--- config.mk ---
export PLATFORM = asap7
export DESIGN_NAME = wb_write_queue
export DESIGN_NICKNAME = d
export VERILOG_FILES = /design/src/rtl/wb_write_queue.sv
export SDC_FILE = /design/constraint.sdc
export NUM_CORES = 1
export LEC_CHECK = 0
export ABC_AREA = 1
export BUFFER_PORTS_ARGS = -buffer_cell BUFx2_ASAP7_75t_R
export CAP_MARGIN = 20
export CORE_MARGIN = 0.75
export CORE_UTILIZATION = 30
export CORNER = TC
export CTS_BUF_LIST = BUFx8_ASAP7_75t_R
export DETAILED_ROUTE_END_ITERATION = 6
export MAX_ROUTING_LAYER = M5
export SETUP_SLACK_MARGIN = 2.0
export SYNTH_ARGS = -nofsm -noshare
export SYNTH_HDL_FRONTEND = slang
export SYNTH_SLANG_ARGS = --single-unit
--- constraint.sdc ---
# times in ps, capacitances in fF
create_clock -name clk -period 450 [get_ports clk]
set_input_delay 0 -clock clk [delete_from_list [all_inputs] [get_ports clk]]
set_output_delay 0 -clock clk [all_outputs]
set_load 5 [all_outputs]
--- src/rtl/wb_write_queue.sv ---
`default_nettype none
// ============================================================================
// wb_write_queue: circular writeback queue merging load-unit and ALU results
// into one register-file write port; WBQ_FORWARD_EN adds pending-write bypass.
// Revision: 1.0
// ============================================================================
module wb_write_queue #(
  parameter int DEPTH = 4
) (
  input  logic                    clk,
  input  logic                    rst_n,
  input  logic                    mem_valid,
  output logic                    mem_ready,
  input  logic [4:0]              mem_addr,
  input  logic [31:0]             mem_data,
  input  logic                    alu_valid,
  output logic                    alu_ready,
  input  logic [4:0]              alu_addr,
  input  logic [31:0]             alu_data,
  input  logic                    drain_en,
  output logic                    rf_write_en,
  output logic [4:0]              rf_addr_w,
  output logic [31:0]             rf_data_w,
  input  logic [4:0]              fwd_addr_a,
  input  logic [4:0]              fwd_addr_b,
  output logic                    fwd_hit_a,
  output logic                    fwd_hit_b,
  output logic [31:0]             fwd_data_a,
  output logic [31:0]             fwd_data_b,
  output logic [$clog2(DEPTH):0]  count,
  output logic                    empty,
  output logic                    full
);

  localparam int AW = $clog2(DEPTH);
  localparam int CW = AW + 1;

  logic [AW-1:0] head_q, head_d;
  logic [AW-1:0] tail_q, tail_d;
  logic [CW-1:0] count_q, count_d;
  logic [4:0]    addr_q [DEPTH];
  logic [4:0]    addr_d [DEPTH];
  logic [31:0]   data_q [DEPTH];
  logic [31:0]   data_d [DEPTH];

  logic        full_w, empty_w;
  logic        mem_fire, alu_fire, enq, deq;
  logic [4:0]  enq_addr;
  logic [31:0] enq_data;

  always_comb begin
    full_w   = (count_q == CW'(DEPTH));
    empty_w  = (count_q == '0);
    mem_fire = mem_valid && !full_w;
    alu_fire = alu_valid && !full_w && !mem_valid;
    enq_addr = mem_fire ? mem_addr : alu_addr;
    enq_data = mem_fire ? mem_data : alu_data;
    // Writes to R0 complete the handshake but are architecturally void.
    enq      = (mem_fire || alu_fire) && (enq_addr != 5'd0);
    deq      = !empty_w && drain_en;

    head_d  = head_q + AW'(deq);
    tail_d  = tail_q + AW'(enq);
    count_d = count_q + CW'(enq) - CW'(deq);

    addr_d = addr_q;
    data_d = data_q;
    if (enq) begin
      addr_d[tail_q] = enq_addr;
      data_d[tail_q] = enq_data;
    end
  end

  always_ff @(posedge clk or negedge rst_n) begin
    if (!rst_n) begin
      head_q  <= '0;
      tail_q  <= '0;
      count_q <= '0;
    end else begin
      head_q  <= head_d;
      tail_q  <= tail_d;
      count_q <= count_d;
    end
  end

  // Entry storage is never cleared; occupancy gates every read of it.
  always_ff @(posedge clk) begin
    addr_q <= addr_d;
    data_q <= data_d;
  end

  always_comb begin
    mem_ready   = !full_w;
    alu_ready   = !full_w && !mem_valid;
    rf_write_en = deq;
    rf_addr_w   = empty_w ? 5'd0  : addr_q[head_q];
    rf_data_w   = empty_w ? 32'd0 : data_q[head_q];
    count       = count_q;
    empty       = empty_w;
    full        = full_w;
  end

`ifdef WBQ_FORWARD_EN
  // Walk oldest to youngest so the last match seen is the youngest one.
  always_comb begin
    logic [AW-1:0] idx;
    idx        = '0;
    fwd_hit_a  = 1'b0;
    fwd_hit_b  = 1'b0;
    fwd_data_a = 32'd0;
    fwd_data_b = 32'd0;
    for (int i = 0; i < DEPTH; i++) begin
      idx = head_q + AW'(i);
      if (CW'(i) < count_q) begin
        if ((fwd_addr_a != 5'd0) && (addr_q[idx] == fwd_addr_a)) begin
          fwd_hit_a  = 1'b1;
          fwd_data_a = data_q[idx];
        end
        if ((fwd_addr_b != 5'd0) && (addr_q[idx] == fwd_addr_b)) begin
          fwd_hit_b  = 1'b1;
          fwd_data_b = data_q[idx];
        end
      end
    end
  end
`else
  logic unused_fwd;
  assign unused_fwd = ^{fwd_addr_a, fwd_addr_b};

  always_comb begin
    fwd_hit_a  = 1'b0;
    fwd_hit_b  = 1'b0;
    fwd_data_a = 32'd0;
    fwd_data_b = 32'd0;
  end
`endif

endmodule
`default_nettype wire

After elaboration in Yosys (flattened, before gate mapping)
Index checks and enable logic that the tools add are counted.
{"block": "totals", "input_bits": 89, "wordCells": 50, "register_bits": 155, "out_inout_bits": 111}
{"block": "classes", "n_lt_le_gt_ge": 3, "add_sub_neg": 4, "eq_ne": 1, "bitwise": 2, "reduce_logical": 13, "n_mux": 16}
{"cell": "two-way mux 32 bit", "count": 5}
{"cell": "bitwise mux 128 bit", "count": 1}
{"cell": "binary-select mux 32 bit (select 2 bit)", "count": 1}
{"cell": "demux 32 bit (select 2 bit)", "count": 1}
{"cell": "two-way mux 5 bit", "count": 5}
{"cell": "bitwise mux 20 bit", "count": 1}
{"cell": "binary-select mux 5 bit (select 2 bit)", "count": 1}
{"cell": "demux 5 bit (select 2 bit)", "count": 1}
{"cell": "logical AND 1 bit", "count": 7}
{"cell": "greater-or-equal comparator 3 bit, second input constant", "count": 2}
{"cell": "NOT 2 -> 3 bit", "count": 2}
{"cell": "nonzero test 5 bit", "count": 1}
{"cell": "adder 2 x 1 -> 2 bit", "count": 2}
{"cell": "adder 3 x 1 -> 3 bit", "count": 1}
{"cell": "equality test 3 bit, second input constant", "count": 1}
{"cell": "zero test 1 bit", "count": 3}
{"cell": "zero test 3 bit", "count": 1}
{"cell": "less-than comparator 3 x 1 -> 1 bit, second input constant", "count": 1}
{"cell": "subtractor 3 x 1 -> 3 bit", "count": 1}
{"cell": "logical OR 1 bit", "count": 1}

Longest topological paths before layout
Gate-level depths: netlist (run 1).
{"block": "logic_depth", "depth_word": 8, "mapped_depth": 13, "ltp_nobuf": 12}

Worst setup path before layout (run 1)
Ideal clock, no wire load.
{"block": "synth_path", "path_type": "reg2reg", "from": "register count_q[1], in the netlist count[1]", "to": "register data_q[100] (netlist bit)", "path_slack_ps": 53.8, "setup_time_ps": 20.6, "required_ps": 429.4, "arrival_time_ps": 375.6, "path_buffers": 3, "period_less_slack_ps": 396.2, "path_stages_with_launch": 13, "cell_sequence": "DFFASRHQNx1 NAND2x1 OAI21x1 BUFx3 NAND2x1 OAI21x1 NOR3x1 AOI21x1 NAND2x1 BUFx3 BUFx4f OAI21x1 NAND2x1"}
{"block": "synth_between", "elab_chain_len": 6, "word_cells_on_any_way": 11, "cone_classes": "eq/ne (1); mux (3); reduce/logical (7)"}
{"item": "start, declared", "line_no": "40", "rtl": "logic [CW-1:0] count_q, count_d;"}
{"item": "start signal, assigned", "line_no": "82", "rtl": "count_q <= count_d;"}
{"item": "equality test 3 bit (*)", "line_no": "52", "rtl": "full_w = (count_q == CW'(DEPTH));"}
{"item": "zero test 1 bit (*)", "line_no": "54, 55"}
{"item": "logical AND 1 bit (on tied branches)", "line_no": "54, 55"}
{"item": "two-way mux 5 bit or logical AND 1 bit (tied branches)", "line_no": "56, 55"}
{"item": "nonzero test 5 bit or logical OR 1 bit (tied branches)", "line_no": "59", "rtl": "enq = (mem_fire || alu_fire) && (enq_addr != 5'd0);"}
{"item": "logical AND 1 bit", "line_no": "59"}
{"item": "end signal, assigned", "line_no": "89", "rtl": "data_q <= data_d;"}
{"item": "end, declared", "line_no": "43", "rtl": "logic [31:0] data_q [DEPTH];"}
Every way passes the cells marked *; elsewhere a longest branch is shown, timed or not.
A chain may end at the register's enable or synchronous reset.

Worst setup path in the final report (run 1)
{"block": "layout_path", "from": "register count_q[0], in the netlist count[0]", "to": "register data_q[18] (netlist bit)"}
The elaborated chain is that of the path after synthesis.

==> metrics.md, run 1 <==
| Metric | Value |
|---|---|
| Yosys cell types | 24 |
| Starting density of the core | 30.3% |
| Fillers | 2330 |
| Final Worst Setup Slack | 26.7 ps |
| Cell area power density | 19700 nW/um^2 |
| Share of cells above drive strength 1 | between 10% and 20% |
| Most frequent cells in the layout | AO21x1 (181), INVx1 (164), NAND2x1 (157), OAI21x1 (152), NAND3x1 (151) |
| Worst Hold Endpoint | data_q[42] |
| Post-synthesis sequential area ratio | 30.7% |
| Warnings from Yosys | 1 |
| Syn Inst Count | roughly 1200 |
| Worst r2r dst | data_q[18] |
| Failing checks | max-slew violations |
| Worst setup SP type | flop |
| Crit share post-route | 94.1% |
| Chip width | between 20 and 25 microns |
| Hold Path Stages | 4 |
| Post-route DRC | 0 |
| ANT cells | 0 |
| NumNets Final | 1419 |
| Setup violators final | 0 |
| 1st-pass router iterations | 3 |
| Slew @ Worst Pin | 376 ps |
| Final TNS setup | 0 ps |
| GRT overflow | 0 |
| Die ar. | 567 sq um |
| H-tree Lvls | 4 |
| Via density | 6.83 |
| Most common cell after layout, fill and taps aside | AO21x1 |
| Critical path fanouts, max | 51 |
| Chip height | 23.8 microns |
| Share of async-settable or async-resettable flops after synthesis | 4.52% |
| Detailed-route wire length per cell | 2.16 microns |
| Cell type with the largest total area after synthesis | DFFHQNx1 |
| First-pass GRT wire length | between 5000 and 6000 microns |
| Fin crit period | about 420 ps |
| I/O pin count | 200 |
| Crit Path Class | reg2reg |
| Final Total Pwr | 0.00321 W |
| Pin count of the biggest net entering global routing | 125 |
| Area share of the largest cell type after synthesis | 28.9% |
| Worst R2R Start | count[0] |
| Post_cts resized | 0 |
| Final core occ | 33.0% |
| Reg clk slew, reported paths | 20 ps |
| Clock Path Buffers | 2 |
| Port buffer count | 123 |
| RSZ-0062 raised after global routing | no |
| Via count | 10300 |
| DRT Wirelength | 3250 microns |
| Pleak | 117 nW |
| Vias in the first global route | 9797 |
| Detailed Route Iter0 Violations | between 100 and 150 |
| Pre-CTS WS | 30.8 ps |
| HP Class | in2reg |
| Count of state elements after synthesis | 155 |
| CTS tree | done |
| Critical Path AT | 474 ps |
| Number of buffers created by CTS | 17 |
| Fmax | around 2.4 GHz |
| Slew Viols, Final | 35 |
| Max Cap Viol | 0 |
| Row count | 82 |
| Final HPWL DP | 1990 microns |
| Hold_sp | mem_data[10] |
| Largest cells by area after synthesis | DFFHQNx1 (29%), NAND3x1 (16%), OAI21x1 (12%) |
| Status | finished, violations left |
| Reg2Reg Depth | 11 |
| Mean Syn Cell Area | around 0.12 sq um |
| CTS Root Cell | BUFx8 |
| Relative max-transition margin | -17.5% |
| Setup bufs post-CTS | 0 |
| CTS sink cnt | 155 |
| Hold Buf Count CTS | 13 |
| R2R setup slack | around 27 ps |
| Mapped cell area | between 100 and 150 sq um |
| Synthesis-to-layout area growth | 8.97% |
| Peak VDD IR | between 7 and 8 mV |
| Post-route ant nets | 0 |
| Gr usage total | 9.15% |
| Final Hold Fails | 0 |
| Core area | 494 sq um |
| Layout Skew | about 4.2 ps |
| Clock Latency Late Sink | 65 ps |
| Final Wtd Congestion | 0.561 |
| WP data required | 500 ps |
| Crit. End Element | flop |
| Prevailing post-synth register cell | DFFHQNx1 |
-- worst max-delay path by stage --
stage	cells after the start	slack, ps	startpoint	to
2_1_floorplan	12	54	count[1]	data_q[100]
3_3_place_gp	12	36	count[0]	data_q[114]
3_5_place_dp	12	31	count[0]	data_q[118]
4_1_cts	11	33	count[0]	data_q[108]
5_1_grt	11	12	count[0]	data_q[118]
6_report	11	27	count[0]	data_q[18]
-- sequential cells by signal (all words and copies together), names as in the netlist --
register	cells
addr_q	20
count	3
data_q	128
head_q	2
tail_q	2
-- metrics by stage --
step                area, sq um  hold slack, ps  instances
finish                      163            2.43       1506
global route                163         0.00880       1506
CTS                         163           0.105       1505
detailed placement          157          -0.251       1460
global placement            157          -0.232       1460
floorplan                   153           -21.2       1313
-- synthesized netlist by cell type (7+ instances only) --
cell and count:
AND2x2 33, AO21x1 181, AOI21x1 44, BUFx2 137
BUFx3 16, BUFx4f 12, DFFASRHQNx1 7, DFFHQNx1 148
INVx1 166, NAND2x1 157, NAND3x1 151, NOR2x1 17
OAI21x1 152
-- layout make-up --
| class | instances | area, sq um | area share, % |
|---|---|---|---|
| tap | 164 | 4.78 | 2.94 |
| clock inverter | 14 | 1.39 | 0.851 |
| sequential | 155 | 45.8 | 28.1 |
| inverter | 170 | 7.57 | 4.65 |
| timing repair buffer | 164 | 14.0 | 8.59 |
| tie | 73 | 3.19 | 1.96 |
| clock buffer | 18 | 3.15 | 1.93 |
| multi-input combinational | 748 | 83.0 | 51.0 |
-- power by group --
part	switching [W]	internal [W]	leakage, nW	total [W]
sequential	0.000104	0.000769	35.1	0.000874
clock	0.000169	0.000150	5.64	0.000319
combinational	0.00134	0.000682	76.0	0.00202
total	0.00161	0.00160	117	0.00321
-- worst max-delay path, stage by stage (launching register included) --
cell	delay, ps
DFFASRHQNx1	79
NAND2x1	28
OAI21x1	38
BUFx6f	36
NAND2x1	15
OAI21x1	30
NOR3x1	19
AOI21x1	23
NAND2x1	23
BUFx10	40
OAI21x1	22
NAND2x1	21
-- cell families (layout without fill, tap and decap cells) --
| logic type | Yosys count | count (layout) | share of synthesized area (%) |
|---|---|---|---|
| xor+xnor | 6 | 6 | 0.644 |
| buf+inv | 337 | 366 | 13.8 |
| fa+ha+maj | 1 | 1 | 0.137 |
| flops | 155 | 155 | 30.7 |
| other cells | 2 | 73 | 0.0585 |
| simple gates | 363 | 363 | 28.8 |
| compound gates | 378 | 378 | 26.0 |
-- routing by layer --
| metal | GRT usage (%) | wire length [microns] | vias to the layer above |
|---|---|---|---|
| M7 | - | 0 | - |
| M6 | - | 0 | 0 |
| M5 | 1.31 | 73 | 0 |
| M4 | 1.98 | 256 | 88 |
| M3 | 13.5 | 1510 | 493 |
| M2 | 17.5 | 1410 | 5676 |
| M1 | - | - | 4028 |
Note: power is estimated with default switching activity, not from simulation.
==> run 2: changes to the inputs <==
--- a/config.mk
+++ b/config.mk
@@ -5,13 +5,13 @@
 export SDC_FILE = /design/constraint.sdc
 export NUM_CORES = 1
 export LEC_CHECK = 0
-export ABC_AREA = 1
 export BUFFER_PORTS_ARGS = -buffer_cell BUFx2_ASAP7_75t_R
 export CAP_MARGIN = 20
 export CORE_MARGIN = 0.75
 export CORE_UTILIZATION = 30
 export CORNER = TC
 export CTS_BUF_LIST = BUFx8_ASAP7_75t_R
+export CTS_CLUSTER_DIAMETER = 30
 export DETAILED_ROUTE_END_ITERATION = 6
 export MAX_ROUTING_LAYER = M5
 export SETUP_SLACK_MARGIN = 2.0
==> run 2 against run 1 <==
  * The run now ends clean
  * Sequential share of layout area up 4.5 points
  * Routed wire length down 8.1%
  * Hold slack worse by 1.1 ps
  * Synthesized area down 18%
  * Cell count down 8.6%
  * Register-to-register slack worse by 2 ps
  * Flip-flop and latch count unchanged
  * Largest cell class unchanged
  * Highest routed layer unchanged
==> metrics.md, run 2 <==
| Metric | Value |
|---|---|
| Status | finished clean |
| RSZ-0062 raised after global routing | no |
| Sw Ratio | 38.1% (-12 points) |
| Most frequent cells in the layout | BUFx2 (192), OA21x2 (178), AO21x1 (175), INVx1 (153), DFFHQNx1 (148) |
| Port buffer count | 123 (unchanged) |
| Row count | 74 (-9.8%) |
| Cells after DPL | 1276 (-13%) |
| Critical path fanouts, max | 66 (+29%) |
| Chip height | 21.7 microns (-8.9%) |
| Gr usage total | 9.92% (+0.77 points) |
| Detailed-route wire length per cell | 2.17 microns (+0.46%) |
| DRT Wirelength | 2990 microns (-8.1%) |
| CTS Root Cell | BUFx8 |
| ANT cells | 0 (unchanged) |
| Number of buffers created by CTS | 17 (unchanged) |
| Cell type with the largest total area after synthesis | DFFHQNx1 |
| Final HPWL DP | 1900 microns (-4.4%) |
| First-pass GRT wire length | 4610 microns (-8.4%) |
| Cell-internal power | 0.00190 W (+18%) |
| Clock Latency Late Sink | 63 ps (about the same) |
| Pin count of the biggest net entering global routing | 133 (+6.4%) |
| Via count | 9321 (-9.4%) |
| Clock Path Buffers | 2 (unchanged) |
| Crit Path Class | reg2reg |
| Area share of the largest cell type after synthesis | 35.2% (+6.3 points) |
| Clock power frac | 10.4% (+0.5 points) |
| Top cells by count, synth | OA21x2 (178), AO21x1 (175), INVx1 (150) |
| Slew Viols, Final | 0 (-100%) |
| Final Hold Fails | 0 (unchanged) |
| Reg power frac | 30.1% (+2.9 points) |
| Reg clk slew, reported paths | 18 ps (-2 ps) |
| Vias in the first global route | 8708 (-11%) |
| Layout Skew | 3.53 ps (-0.652 ps) |
| HP Class | in2reg |
| Synthesis-to-layout area growth | 14.5% |
| CTS sink cnt | 155 (unchanged) |
| Share of cells above drive strength 1 | 43.0% (+25 points) |
| Critical Path AT | 475 ps (about the same) |
| Relative max-transition margin | 19.1% (+37 points) |
| Switching Power | 0.00117 W (-28%) |
| WL M2 | 1320 microns (-6.6%) |
| Die ar. | 471 sq um (-17%) |
| WP data required | 500 ps (about the same) |
| Largest register FFs | 128 (unchanged) |
| M4 routed wirelength | 252 microns (-1.6%) |
| Fmax | 2.35 GHz (-0.43%) |
| H-tree Lvls | 4 (unchanged) |
| Fin crit period | 425 ps (+1.83 ps) |
| Largest Register | data_q |
| Cell area power density | 21900 nW/um^2 (+11%) |
| NumNets Final | 1306 (-8.0%) |
| Top sig layer | M5 |
| Chip width | 21.7 microns (-8.9%) |
| Slew @ Worst Pin | 259 ps (-117 ps) |
| I/O pin count | 200 (unchanged) |
| Setup bufs post-CTS | 0 (unchanged) |
| Non-filler cells, final | 1377 (-8.6%) |
| M3 WL | 1350 microns (-11%) |
| Crit. End Element | flop |
| Post-route ant nets | 0 (unchanged) |
| Mean Syn Cell Area | 0.116 sq um (-3.2%) |
| Count of state elements after synthesis | 155 (unchanged) |
| Starting density of the core | 30.4% (+0.096 points) |
| Core area | 404 sq um (-18%) |
| Most common cell after layout, fill and taps aside | BUFx2 |
| Power share of the combinational group | 59.5% (-3.4 points) |
| Peak VDD IR | 5.78 mV (-18%) |
| Setup violators final | 0 (unchanged) |
| Crit share post-route | 94.5% (+0.41 points) |
| Share of async-settable or async-resettable flops after synthesis | 4.52% (unchanged) |
| Post-synthesis sequential area ratio | 37.4% (+6.7 points) |
| Syn Inst Count | 1052 (-15%) |
| Post-route DRC | 0 (unchanged) |
| Largest cells by area after synthesis | DFFHQNx1 (35%), OA21x2 (15%), AO21x1 (12%) |
| Final TNS setup | 0 ps (unchanged) |
| CTS tree | done |
| Prevailing post-synth register cell | DFFHQNx1 |
| Final Wtd Congestion | 0.573 (+2.1%) |
| 1st-pass router iterations | 4 (+1) |
| Max Cap Viol | 0 (unchanged) |
| Yosys cell types | 27 (+13%) |
| Detailed Route Iter0 Violations | 243 (+76%) |
| Via density | 6.77 (-0.88%) |
| GRT overflow | 0 (unchanged) |
| R2R setup slack | 25 ps (-2 ps) |
| Pleak | 112 nW (-4.2%) |
| Mapped cell area | 123 sq um (-18%) |
| Top-count cell post-synth | OA21x2 |
| Worst setup SP type | flop |
| Warnings from Yosys | 1 (unchanged) |
-- run 2: power groups by stage --
stage               sequential [W]  combinational (W)  clock, W
CTS                       0.000925            0.00184  0.000321
global route              0.000935            0.00192  0.000334
global placement          0.000941            0.00181         0
detailed placement        0.000942            0.00182         0
floorplan                 0.000934            0.00155         0
finish                    0.000924            0.00182  0.000318
-- run 2: worst paths after layout --
| check | startpoint | end | depth (start not counted) |
|---|---|---|---|
| worst min-delay path | mem_data[7] | data_q[39] | 4 |
| min in group asynchronous | rst_n | count[0] | 6 |
| worst min register to register | addr_q[15] | addr_q[15] | 1 |
| max in group asynchronous | rst_n | tail_q[0] | 6 |
| worst max-delay path | count[0] | addr_q[16] | 8 |
| worst max register to register | count[0] | addr_q[16] | 8 |
-- run 2: metrics by stage --
step | utilization (%) | setup WS [ps] | hold slack (ps) | power, W | instance area, sq um
3_3_place_gp | 32.4 | 28.2 | -0.0361 | 0.00275 | 131
3_5_place_dp | 32.4 | 22.4 | 0.175 | 0.00276 | 131
6_report | 34.8 | 24.9 | 1.29 | 0.00307 | 140
4_1_cts | 34.7 | 23.7 | 0.0177 | 0.00309 | 140
5_1_grt | 34.8 | 9.46 | 0.279 | 0.00319 | 140
2_1_floorplan | - | 2.00 | -21.2 | 0.00248 | 126
-- run 2: final cells by class --
cell class | count | area, sq um
clock inverters | 12 | 0.904
flip-flops and latches | 155 | 45.8
multi-input cells | 592 | 58.2
inverters | 151 | 6.62
tie cells | 73 | 3.19
repair buffers | 226 | 17.7
clock buffers | 20 | 3.50
well taps | 148 | 4.32
fillers | 1916 | 263
-- run 2: kinds of logic after synthesis --
| family | Yosys count | share of synthesized area [%] |
|---|---|---|
| compound gates | 445 | 36.2 |
| xor+xnor | 8 | 1.05 |
| fa+ha+maj | 1 | 0.167 |
| buf+inv | 303 | 15.0 |
| flops | 155 | 37.4 |
| other cells | 2 | 0.0714 |
| simple gates | 138 | 10.1 |
-- run 2: layer usage --
metal | vias up | GRT usage (%)
M2 | 4982 | 19.5
M6 | 0 | -
M5 | 0 | 1.71
M1 | 3694 | -
M4 | 97 | 1.90
M7 | - | -
M3 | 548 | 14.1
-- run 2: timing repair --
action,in CTS,in global routing
hold buffers,68,1
endpoints found under the hold margin,153,1
resized for setup,0,3
setup endpoints to repair,0,17
-- run 2: worst max-delay path, stage by stage, from the launching register on --
cell	delay, ps
DFFASRHQNx1	70
AND2x4	31
AO21x2	37
AO22x1	38
OR5x1	65
BUFx6f	39
BUFx12f	41
AND3x1	35
AOI21x1	13
==> run 3: changes to the inputs <==
==> constraint.sdc (replaced) <==
# times in ps, capacitances in fF
create_clock -name clk -period 450 [get_ports clk]
set_input_delay 0 -clock clk [delete_from_list [all_inputs] [get_ports clk]]
set_output_delay 0 -clock clk [all_outputs]
set_load 2 [all_outputs]
==> run 3 against run 2 <==
  * Sequential power about the same
  * Combinational power decreased by 8%
  * Via count decreased by 0.67%
  * Hold slack about the same
  * Critical path type unchanged
  * Global-route usage decreased by 0.10 points
  * Cell count increased by 0.44%
  * Largest cell class unchanged
  * Count of clock-buffer cells in the layout decreased by 2
  * Routed wire length about the same
  * Critical endpoint is now addr_q[19]
  * Highest routed layer unchanged
  * Critical path depth unchanged
  * Largest power group unchanged
  * Clock power about the same
  * Core utilization increased by 0.051 points
  * Register-to-register slack got worse by 9 ps
==> metrics.md, run 3 (synthesis gave the netlist of run 2 again) <==
| Metric | Value |
|---|---|
| Fmax | 2.30 GHz (-2.2%) |
| H-tree Lvls | 4 (unchanged) |
| Die ar. | 471 sq um (unchanged) |
| Status | finished clean |
| Most frequent cells in the layout | BUFx2 (198), OA21x2 (178), AO21x1 (175), INVx1 (151), DFFHQNx1 (148) |
| Cell area power density | 20800 nW/um^2 (-4.9%) |
| Final Hold Fails | 0 (unchanged) |
| CTS Root Cell | BUFx8 |
| Synthesis-to-layout area growth | 14.6% |
| Crit. End Element | flop |
| Area occupied by multi-input gates | 58.2 sq um (unchanged) |
| Setup violators final | 0 (unchanged) |
| Area after DPL | 131 sq um (about the same) |
| Switching Power | 0.00104 W (-11%) |
| Reg power frac | 31.6% (+1.5 points) |
| Number of buffers created by CTS | 17 (unchanged) |
| HP Class | in2reg |
| Final Total Pwr | 0.00292 W (-4.7%) |
| Design area | 140 sq um (+0.15%) |
| Cell-internal power | 0.00188 W (-0.68%) |
| Vias in the first global route | 8658 (-0.57%) |
| Final Worst Setup Slack | 15.4 ps (-9.44 ps) |
| Largest Register | data_q |
| Core area | 404 sq um (unchanged) |
| Setup bufs post-CTS | 0 (unchanged) |
| Worst setup SP type | flop |
| Slew Viols, Final | 0 (unchanged) |
| RSZ-0062 raised after global routing | no |
| Chip width | 21.7 microns (unchanged) |
| Share of cells above drive strength 1 | 43.5% (+0.44 points) |
| Final HPWL DP | 1890 microns (-0.59%) |
| Max Cap Viol | 0 (unchanged) |
| Most common cell after layout, fill and taps aside | BUFx2 |
| NumNets Final | 1312 (+0.46%) |
| Pleak | 112 nW (-0.12%) |
| Pin count of the biggest net entering global routing | 133 (unchanged) |
| Fillers | 1973 (+3.0%) |
| Peak VDD IR | 5.90 mV (+2.0%) |
| Final Wtd Congestion | 0.572 (-0.19%) |
| Port buffer count | 123 (unchanged) |
| Layout Skew | 3.72 ps (+0.191 ps) |
| Critical Path AT | 485 ps (+10 ps) |
| GRT overflow | 0 (unchanged) |
| Chip height | 21.7 microns (unchanged) |
| Pre-CTS WS | 26.2 ps (+3.86 ps) |
| Gr usage total | 9.82% (-0.10 points) |
| Fin crit period | 435 ps (+9.44 ps) |
| Via density | 6.69 (-1.1%) |
| Crit share post-route | 96.6% (+2.1 points) |
| CTS tree | done |
| Clock power frac | 10.9% (+0.5 points) |
| DRT Wirelength | 2990 microns (about the same) |
| Slew @ Worst Pin | 300 ps (+41.3 ps) |
| Clock Latency Late Sink | 64 ps (about the same) |
| 1st-pass router iterations | 3 (-1) |
| CTS sink cnt | 155 (unchanged) |
| Critical path fanouts, max | 66 (unchanged) |
| Clock Path Buffers | 2 (unchanged) |
| Detailed-route wire length per cell | 2.16 microns (-0.47%) |
| ANT cells | 0 (unchanged) |
| Largest register FFs | 128 (unchanged) |
| Post-route ant nets | 0 (unchanged) |
| First-pass GRT wire length | 4560 microns (-1.0%) |
| Reg clk slew, reported paths | 20 ps (+2 ps) |
| Final TNS setup | 0 ps (unchanged) |
| Power share of the combinational group | 57.5% (-2.0 points) |
| Starting density of the core | 30.4% (unchanged) |
| Post-route DRC | 0 (unchanged) |
| Row count | 74 (unchanged) |
| Via count | 9259 (-0.67%) |
| Register area | 45.8 sq um (unchanged) |
| I/O pin count | 200 (unchanged) |
| Relative max-transition margin | 6.14% (-13 points) |
| Detailed Route Iter0 Violations | 243 (unchanged) |
| WP data required | 501 ps (about the same) |
| Crit Path Class | reg2reg |
| Sw Ratio | 35.5% (-2.6 points) |
-- run 3: changes by cell type in the layout (fill, tap and decap cells not counted), sizes merged --
cell / delta
INV: +2
BUF: +4
-- run 3: path summary, 6_finish.rpt --
path	start	to	slack (ps)	depth (start not counted)
worst min register to register	addr_q[15]	addr_q[15]	55	1
worst max register to register	count[0]	addr_q[19]	15	8
min in group asynchronous	rst_n	count[0]	8	6
worst min-delay path	mem_data[10]	data_q[74]	1	4
worst max-delay path	count[0]	addr_q[19]	15	8
max in group asynchronous	rst_n	tail_q[0]	423	6
-- run 3: repair_timing --
| action | CTS | global route |
|---|---|---|
| hold buffers | 72 | 3 |
| endpoints found under the setup margin | 0 | 0 |
| endpoints found under the hold margin | 153 | 3 |
| gates resized for setup | 0 | 0 |
-- run 3: through the flow --
stage	std cells	utilization (%)	hold slack (ps)
final	1383	34.8	1.26
after detailed placement	1276	32.4	0.307
after global placement	1276	32.4	0.0973
after CTS	1380	34.7	0.00529
after floorplan	1123	-	-21.2
after global routing	1383	34.8	0.667
-- run 3: cell type report --
type / count / area share [%]
clock buffer: 18 / 2.24
clock inverter: 14 / 0.851
inverter: 151 / 4.71
multi-input combinational: 592 / 41.5
sequential: 155 / 32.6
tap: 148 / 3.07
tie: 73 / 2.27
timing repair buffer: 232 / 12.8
-- run 3: layer usage --
layer	wire length (microns)	track usage, %	part of all wire (%)
M2	1330	19.3	45
M3	1360	14.1	46
M4	226	1.72	7.6
M6	0	-	0
M7	0	-	0
M5	69	1.67	2.3
-- run 3: power by group through the flow --
stage | logic [W] | clock network, W | registers [W]
after CTS | 0.00170 | 0.000320 | 0.000925
final | 0.00168 | 0.000317 | 0.000923
after floorplan | 0.00141 | 0 | 0.000934
after global routing | 0.00177 | 0.000333 | 0.000935
after global placement | 0.00166 | 0 | 0.000941
after detailed placement | 0.00167 | 0 | 0.000942
-- run 3: worst max-delay path, cell delays in order, from the launching register on --
cell and delay [ps]:
DFFASRHQNx1 71, AND2x4 31, AO21x2 38, AO22x1 38, OR5x1 64, BUFx6f 38
BUFx6f 56, AND3x1 35, AOI21x1 13
